[src/rtl/fetch_unit.sv]
// Instruction fetch front end: PC owner, single-outstanding imem requester,
// registered prefetch queue toward decode. Define FETCH_PERF_EN to add perf counters.
module fetch_unit #(
  parameter int                 ADDR_W   = 16,
  parameter int                 INSTR_W  = 16,
  parameter int                 QDEPTH   = 4,
  parameter logic [ADDR_W-1:0]  RESET_PC = '0,
  parameter logic [ADDR_W-1:0]  PC_INC   = ADDR_W'(2),
  parameter logic [3:0]         HALT_OPC = 4'hF
) (
  input  logic                clk,
  input  logic                rst_n,
  output logic                imem_req,
  output logic [ADDR_W-1:0]   imem_addr,
  input  logic                imem_ack,
  input  logic [INSTR_W-1:0]  imem_rdata,
  output logic                instr_valid,
  output logic [INSTR_W-1:0]  instr,
  output logic [ADDR_W-1:0]   instr_pc,
  input  logic                instr_ready,
  input  logic                redirect_valid,
  input  logic [ADDR_W-1:0]   redirect_pc,
  output logic [ADDR_W-1:0]   pc,
  output logic                hlt
`ifdef FETCH_PERF_EN
  ,
  output logic [31:0]         perf_fetch_cnt,
  output logic [31:0]         perf_flush_cnt
`endif
);

  localparam int PTR_W = (QDEPTH > 1) ? $clog2(QDEPTH) : 1;

  typedef enum logic {
    S_IDLE,
    S_WAIT
  } req_state_t;

  req_state_t state_q, state_d;

  logic                run_q;
  logic                drop_q;
  logic                halt_seen_q;
  logic                hlt_q;
  logic [ADDR_W-1:0]   pc_q;
  logic [ADDR_W-1:0]   req_addr_q;
  logic [PTR_W-1:0]    rd_ptr_q;
  logic [PTR_W-1:0]    wr_ptr_q;
  logic [PTR_W:0]      count_q;
  logic [PTR_W:0]      occupancy;

  logic [INSTR_W-1:0]  q_data [QDEPTH];
  logic [ADDR_W-1:0]   q_addr [QDEPTH];

  logic                ack_seen;
  logic                flush;
  logic                push;
  logic                pop;
  logic                issue;
  logic [INSTR_W-1:0]  head_data;
  logic [ADDR_W-1:0]   head_addr;

  // An in-flight request reserves a queue slot so its ack can always be pushed.
  assign occupancy = count_q + {{PTR_W{1'b0}}, (state_q == S_WAIT)};

  assign head_data   = q_data[rd_ptr_q];
  assign head_addr   = q_addr[rd_ptr_q];
  assign instr_valid = (count_q != '0);
  assign instr       = instr_valid ? head_data : '0;
  assign instr_pc    = instr_valid ? head_addr : '0;

  assign imem_req  = issue;
  assign imem_addr = pc_q;
  assign pc        = pc_q;
  assign hlt       = hlt_q;

  // NOTE: every signal driven here gets a default first so no latch is inferred.
  always_comb begin
    state_d  = state_q;
    flush    = redirect_valid & ~hlt_q;
    ack_seen = (state_q == S_WAIT) & imem_ack & ~hlt_q;
    push     = ack_seen & ~drop_q & ~flush;
    pop      = instr_valid & instr_ready & ~flush;
    issue    = run_q & (state_q == S_IDLE) & ~halt_seen_q & ~hlt_q & ~redirect_valid
             & (occupancy < (PTR_W+1)'(QDEPTH));

    case (state_q)
      S_IDLE:  if (issue)    state_d = S_WAIT;
      S_WAIT:  if (ack_seen) state_d = S_IDLE;
      default:               state_d = S_IDLE;
    endcase
  end

  // NOTE: sequential state uses non-blocking assignments so all flops update together.
  always_ff @(posedge clk or negedge rst_n) begin
    if (!rst_n) begin
      state_q     <= S_IDLE;
      run_q       <= 1'b0;
      drop_q      <= 1'b0;
      halt_seen_q <= 1'b0;
      hlt_q       <= 1'b0;
      pc_q        <= RESET_PC;
      req_addr_q  <= '0;
      rd_ptr_q    <= '0;
      wr_ptr_q    <= '0;
      count_q     <= '0;
    end else begin
      run_q   <= 1'b1;
      state_q <= state_d;

      if (pop && (head_data[INSTR_W-1 -: 4] == HALT_OPC)) hlt_q <= 1'b1;

      if (flush) begin
        pc_q        <= redirect_pc;
        halt_seen_q <= 1'b0;
        // A request still in flight after this cycle returns stale data.
        drop_q      <= (state_q == S_WAIT) & ~imem_ack;
        rd_ptr_q    <= '0;
        wr_ptr_q    <= '0;
        count_q     <= '0;
      end else begin
        if (issue) begin
          pc_q       <= pc_q + PC_INC;
          req_addr_q <= pc_q;
        end
        if (ack_seen) drop_q <= 1'b0;
        if (push && (imem_rdata[INSTR_W-1 -: 4] == HALT_OPC)) halt_seen_q <= 1'b1;
        if (push) wr_ptr_q <= wr_ptr_q + PTR_W'(1);
        if (pop)  rd_ptr_q <= rd_ptr_q + PTR_W'(1);
        count_q <= count_q + (PTR_W+1)'(push) - (PTR_W+1)'(pop);
      end
    end
  end

  // NOTE: queue storage has no reset; count_q alone defines which entries are live.
  always_ff @(posedge clk) begin
    if (push) begin
      q_data[wr_ptr_q] <= imem_rdata;
      q_addr[wr_ptr_q] <= req_addr_q;
    end
  end

`ifdef FETCH_PERF_EN
  // push and flush are already gated by hlt, which freezes both counters.
  always_ff @(posedge clk or negedge rst_n) begin
    if (!rst_n) begin
      perf_fetch_cnt <= '0;
      perf_flush_cnt <= '0;
    end else begin
      if (push && (perf_fetch_cnt != 32'hFFFF_FFFF)) perf_fetch_cnt <= perf_fetch_cnt + 32'd1;
      if (flush && (perf_flush_cnt != 32'hFFFF_FFFF)) perf_flush_cnt <= perf_flush_cnt + 32'd1;
    end
  end
`endif

endmodule
[config.mk]
export PLATFORM = asap7
export DESIGN_NAME = fetch_unit
export DESIGN_NICKNAME = d
export VERILOG_FILES = /design/src/rtl/fetch_unit.sv
export SDC_FILE = /design/constraint.sdc
export NUM_CORES = 1
export LEC_CHECK = 0
export ABC_AREA = 1
export BUFFER_PORTS_ARGS = -buffer_cell BUFx2_ASAP7_75t_R
export CAP_MARGIN = 15
export CORE_AREA = 0.8 0.8 16.1 16.3
export CORNER = BC
export DETAILED_ROUTE_END_ITERATION = 6
export DIE_AREA = 0 0 16.9 17.1
export GPL_ROUTABILITY_DRIVEN = 0
export HOLD_SLACK_MARGIN = 8.0
export PLACE_DENSITY = 0.83
export SETUP_SLACK_MARGIN = 10.0
export SLEW_MARGIN = 20
export SYNTH_ARGS = -nofsm -noshare
export SYNTH_HDL_FRONTEND = slang
export SYNTH_SLANG_ARGS = --single-unit
[constraint.sdc]
# times in ps, capacitances in fF
create_clock -name clk -period 220 [get_ports clk]
set_input_delay 33 -clock clk [delete_from_list [all_inputs] [get_ports clk]]
set_output_delay 33 -clock clk [all_outputs]
set_load 1 [all_outputs]
Word level (Yosys, flattened, before mapping)
Memory sizes are Yosys's and may differ from the RTL's.
Index checks and enable logic that the tools add are counted.
{"block": "word_totals", "register_bits": 44, "latch_bits": 0, "ramBits": 128, "rom_bits": 0, "in_bits": 37, "out_inout_bits": 67, "elab_cells": 68, "mem_count": 2}
{"block": "classes", "n_addsub": 6, "n_mul": 0, "n_div": 0, "magnitude_cmp": 1, "eq_ne": 2, "shifts": 0, "muxes": 18, "bitwise": 20, "n_reduce_logical": 9}
{"memory": "q_addr", "words": 4, "word_bits": 16, "rd": 1, "rd_clocked_by_memory_dff": 0, "write_ports": 1, "line": "53", "source": "logic [ADDR_W-1:0] q_addr [QDEPTH];"}
{"memory": "q_data", "words": 4, "word_bits": 16, "rd": 1, "rd_clocked_by_memory_dff": 0, "write_ports": 1, "line": "52", "source": "logic [INSTR_W-1:0] q_data [QDEPTH];"}
{"operator": "two-way mux 16 bit", "n": 4}
{"operator": "adder 16 x 2 -> 16 bit, second input constant", "n": 1}
{"operator": "AND 1 bit", "n": 13}
{"operator": "nonzero test 2 bit", "n": 5}
{"operator": "== test 4 bit, second input constant", "n": 2}
{"operator": "two-way mux 1 bit", "n": 8}
{"operator": "two-way mux 2 bit", "n": 4}
{"operator": "inverter 1 bit", "n": 7}
{"operator": "adder 3 x 1 -> 3 bit", "n": 2}
{"operator": "adder 2 x 1 -> 2 bit, second input constant", "n": 2}
{"operator": "less-than comparator 3 bit, second input constant", "n": 1}
{"operator": "two-way mux 3 bit", "n": 1}
{"operator": "nonzero test 3 bit", "n": 1}
{"operator": "subtractor 3 x 1 -> 3 bit", "n": 1}
{"operator": "logical AND 1 bit", "n": 2}
{"operator": "one-hot mux 1 bit (2 select lines)", "n": 1}
{"operator": "AND reduction 2 bit", "n": 1}

Logic depth before layout (Yosys ltp)
{"block": "depth", "depth_word": 8, "mapped_depth": 12, "depth_no_buf": 10}

Least setup slack after synthesis
No wires, ideal clock.
{"block": "synth_path", "path_kind": "register -> register", "startpoint": "reg hlt_q (netlist: hlt)", "endpoint": "reg count_q[2]", "setup_time_ps": 14.7, "t_arrival_ps": 212.8, "required_ps": 205.3, "path_slack_ps": -7.4, "stages_incl_launch_ff": 13, "path_buffers": 2, "synth_period_minus_slack_ps": 227.4, "path_cell_list": "DFFASRHQNx1 > BUFx6f > INVx6 > NOR2x2 > AND3x1 > BUFx6f > XOR2x2 > AND2x2 > INVx1 > FAx1 > INVx1 > AOI21x1 > OA21x2"}
{"block": "synth_between", "elab_chain_cells": 7, "elab_cells_between_ends": 10, "cone_classes": "2 x add/sub; 1 x mux; 7 x bitwise"}
{"element": "start: declaration", "line": "44", "source": "logic hlt_q;"}
{"element": "start signal: assignment", "line": "101", "source": "hlt_q <= 1'b0;"}
{"element": "start signal: assignment", "line": "111", "source": "if (pop && (head_data[INSTR_W-1 -: 4] == HALT_OPC)) hlt_q <= 1'b1;"}
{"element": "inverter 1 bit (*)", "line": "80, 81"}
{"element": "AND 1 bit, on equally long branches", "line": "81, 80"}
{"element": "AND 1 bit / inverter 1 bit (equally long branches)"}
{"element": "AND 1 bit", "line": "82", "source": "push = ack_seen & ~drop_q & ~flush;"}
{"element": "adder 3 x 1 -> 3 bit", "line": "130", "source": "count_q <= count_q + (PTR_W+1)'(push) - (PTR_W+1)'(pop);"}
{"element": "subtractor 3 x 1 -> 3 bit", "line": "130"}
{"element": "two-way mux 3 bit (*)", "line": "113", "source": "if (flush) begin"}
{"element": "end signal: assignment", "line": "130"}
{"element": "end: declaration", "line": "49", "source": "logic [PTR_W:0] count_q;"}
Every way passes the cells marked *; elsewhere a longest branch is shown, timed or not.
A chain may end at the register's enable or synchronous reset.

Worst setup path after layout
{"block": "layout_path", "startpoint": "reg rd_ptr_q[1]", "endpoint": "out instr[0]"}
{"block": "layout_between", "elab_chain_cells": 2}
{"element": "start: declaration", "line": "47", "source": "logic [PTR_W-1:0] rd_ptr_q;"}
{"element": "start signal: assignment", "line": "129", "source": "if (pop) rd_ptr_q <= rd_ptr_q + PTR_W'(1);"}
{"element": "memory (4 x 16 bit)"}
{"element": "two-way mux 16 bit", "line": "69", "source": "assign instr = instr_valid ? head_data : '0;"}
{"element": "end: declaration", "line": "18", "source": "output logic [INSTR_W-1:0] instr,"}
Every way passes these cells.

==> flow_summary.toml <==
[yosys]
synth-adder-area-share = 0.00167
synth_flop_cell = "DFFHQNx1"
synth_cells = 908
netlist_area_um2 = 122
synthSimpleGateAreaFrac = 0.120
async_flop_share = 0.256
yosys_warnings = 1
ys_ff_latch = 172
seq_area_frac_synth = 0.443
synth_top_cell_by_area = "DFFHQNx1"
syn_area_per_cell_um2 = 0.134
synth_area_leaders = "DFFHQNx1 (31%), AO21x1 (16%), DFFASRHQNx1 (14%), OAI21x1 (7.6%), NAND2x1 (5.9%)"
synth_compound_area_frac = 0.337
synth_comb_area_leader = "compound AO/OA/AOI/OAI gates"
yosysUniqueCellTypes = 28
synth_xor_area_frac = 0.00921
synth_top_area_frac = 0.306

[critical_path]
reg2reg_from = "hlt$_DFFE_PN0P_"
crit_fanout = 6
critPathBufInv = 4
slowest_delay_ps = 52
critPathSlowestCell = "DFFASRHQNx1"
cp-end-kind = "output port"
rr_endpoint = "count_q[2]$_DFF_PN0_"
rr_worst_depth = 10
crit_chain = "INVx2 > BUFx6f > BUFx6f > AO21x1 > AO21x1 > AOI21x1 > BUFx3"
critPathTopFamily = "buffers and inverters"
crit_path_start = "rd_ptr_q[1]$_DFFE_PN0P_"
start_kind = "flip-flop"
worstPathRequired_ps = 187
crit_cells = 7
reg2reg_setup_slack_ps = 6
path_class = "reg2out"
setup.worst_path.end = "instr[0]"
crit_arrival_ps = 223

[floorplanning]
dieArea_um2 = 289
die_x_um = 16.9
start_util = 0.518
ioPinCount = 104
num_rows = 57
die_h_um = 17.1
core_region_area_um2 = 235

[timing]
finalHoldViolCount = 0
period_share = 1.16
fin_crit_ps = 256
finalSetupTns_ps = -981
relSlewSlack = 0.429
fmax_mhz = 3910
fin_ws_ps = -36.0
finalMaxSlewViolations = 0
setup_violations = 33
rsz0062_at_grt = "true"
worstMarginPinSlew_ps = 183
fin_skew_ps = 4.93

[flow_run]
cap_violations = 0

[pwr]
leakagePower_nw = 100
p_per_area_nw_per_um2 = 26100
ir_drop_mv = 9.75
power_mw = 3.93

[clocking]
cts_tree = "done"
clock_latency_ps = 63
cts.root.buffer_cell = "BUFx4"
clock-sinks = 172
clock_path_buffers = 2
cts_buffers = 17
h-tree-depth = 4
path_clk_slew_ps = 14

[place]
dpl.hpwl_mm = 1.61
io_buffers = 103
placed_cells = 1120

[routing]
totalWireLength_mm = 2.75
dr.pass1.iters = 4
dr.first_iter.drc_count = 200
viasPerCell = 7.25
drtAntennaViolNets = 0
avgRoutedWirePerCell_um = 2.16
drc_errors = 0
num_vias = 9245

[finish]
area_growth_pct = 23.4
drive_gt1_frac = 0.343
antenna_cells = 0
fin_nets = 1187
fin_cells = 1276
post-route-util = 0.640

[status]
status = "finished, violations left"
violations = "setup timing"

[grt]
globalRoutem2Util = 0.258
grt_use_total = 0.114
gr-total-overflow = 0
m4_usage = 0.0305
first_global_vias = 8561
grt_pass1_wl_mm = 4.24
grt-busiest-layer = "M2"
grt_max_degree = 45
use_m3 = 0.240

[min_path]
hp-class = "in2async"
[flip-flops by register name (all words and copies together), names as in the netlist]
| signal | count |
|---|---|
| count_q | 3 |
| q_addr | 64 |
| rd_ptr_q | 2 |
| imem_addr | 16 |
| run_q | 1 |
| req_addr_q | 16 |
| state_q | 1 |
| hlt | 1 |
| q_data | 64 |
| halt_seen_q | 1 |
| drop_q | 1 |
| wr_ptr_q | 2 |
[cell type report]
type                    instances  area [um^2]
clock buffers                  23         4.86
clock inverters                 9         1.08
fillers                      1067         84.7
inverters                      73         3.44
multi-input cells             577         57.8
flip-flops and latches        172         54.0
well taps                     114         3.32
tie cells                      45         1.97
repair buffers                262         24.0
repair inverters                1       0.0583
[worst min-delay path by stage]
stage / startpoint / endpoint / slack (ps) / cells past startpoint
final: rst_n / req_addr_q[4]$_DFFE_PN0P_ / 0.6 / 2
after global routing: rst_n / req_addr_q[5]$_DFFE_PN0P_ / 4 / 2
after CTS: imem_rdata[5] / q_data[3][5]$_DFFE_PP_ / 8 / 4
after detailed placement: halt_seen_q$_DFFE_PN0P_ / halt_seen_q$_DFFE_PN0P_ / 40 / 1
after global placement: halt_seen_q$_DFFE_PN0P_ / halt_seen_q$_DFFE_PN0P_ / 39 / 1
after floorplan: rst_n / count_q[0]$_DFF_PN0_ / 16 / 0
[synthesized netlist by cell type (all sizes together), types with 11 or more instances]
master and instances:
DFFASRHQN 44, INV 73, NOR2 42, AND3 11, AND2 14, DFFHQN 128
OA21 63, AO21 217, BUF 86, NAND2 82, AOI21 38, OAI21 79
[stage by stage]
step / cell area, um^2 / setup WS (ps) / hold WS [ps]
after floorplan: 124 / -5.16 / 16.1
after global placement: 132 / 8.84 / 38.6
after detailed placement: 132 / 5.70 / 40.1
after CTS: 148 / -32.8 / 8.07
after global routing: 150 / -42.4 / 3.55
final: 150 / -36.0 / 0.571
[worst register-to-register path: cells and delay by family, from the launching register on]
kind,cells,stage delay [ps]
and+or+nand+nor,3,47
adders and majority gates,1,14
xor gates and xnor gates,1,27
DFF,1,55
buffers and inverters,3,30
AOI/OAI and AO/OA,2,26
[layout by cell type, fill, tap and decap left out, types with 4 or more instances in the layout]
| cell type | instances |
|---|---|
| DFFHQNx1 | 128 |
| DFFASRHQNx1 | 44 |
| INVx6 | 4 |
| INVx1 | 65 |
| AND2x2 | 13 |
| BUFx3 | 58 |
| AOI21x1 | 38 |
| XOR2x2 | 7 |
| TIEHIx1 | 45 |
| OAI21x1 | 79 |
| AO21x1 | 217 |
| NAND2x1 | 79 |
| AOI22x1 | 8 |
| INVx2 | 6 |
| BUFx12f | 8 |
| AND3x1 | 9 |
| NOR2x1 | 39 |
| BUFx2 | 166 |
| BUFx10 | 20 |
| BUFx6f | 19 |
| BUFx4f | 8 |
| OA21x2 | 63 |
[kinds of logic after synthesis]
| group | count (synthesis) |
|---|---|
| xor+xnor | 7 |
| buf+inv | 159 |
| simple gates | 157 |
| flops | 172 |
| other cells | 1 |
| fa+ha+maj | 1 |
| compound gates | 411 |
[report_power, final]
group / leakage (nW) / internal, mW / total, mW / switching, mW
clock: 5.35 / 0.651 / 1.14 / 0.488
combinational: 74.4 / 0.912 / 1.69 / 0.776
sequential: 20.6 / 1.09 / 1.11 / 0.0156
[metal layers]
metal  wire length, um  vias to the layer above
M6                   0                        0
M5                  59                        0
M7                   0                        -
M4                 338                       75
M2                 922                     5021
M1                   -                     3458
M3                1430                      691
[repair_timing]
| action | CTS | global route |
|---|---|---|
| gates resized for setup | 54 | 32 |
| setup endpoints to repair | 98 | 111 |
| gates cloned | 5 | 5 |
| pin swaps | 16 | 10 |
| endpoints found under the hold margin | 124 | 8 |
| hold buffers | 77 | 5 |
| setup buffers | 24 | 8 |
No activity file was read; power rests on OpenSTA's default activity.
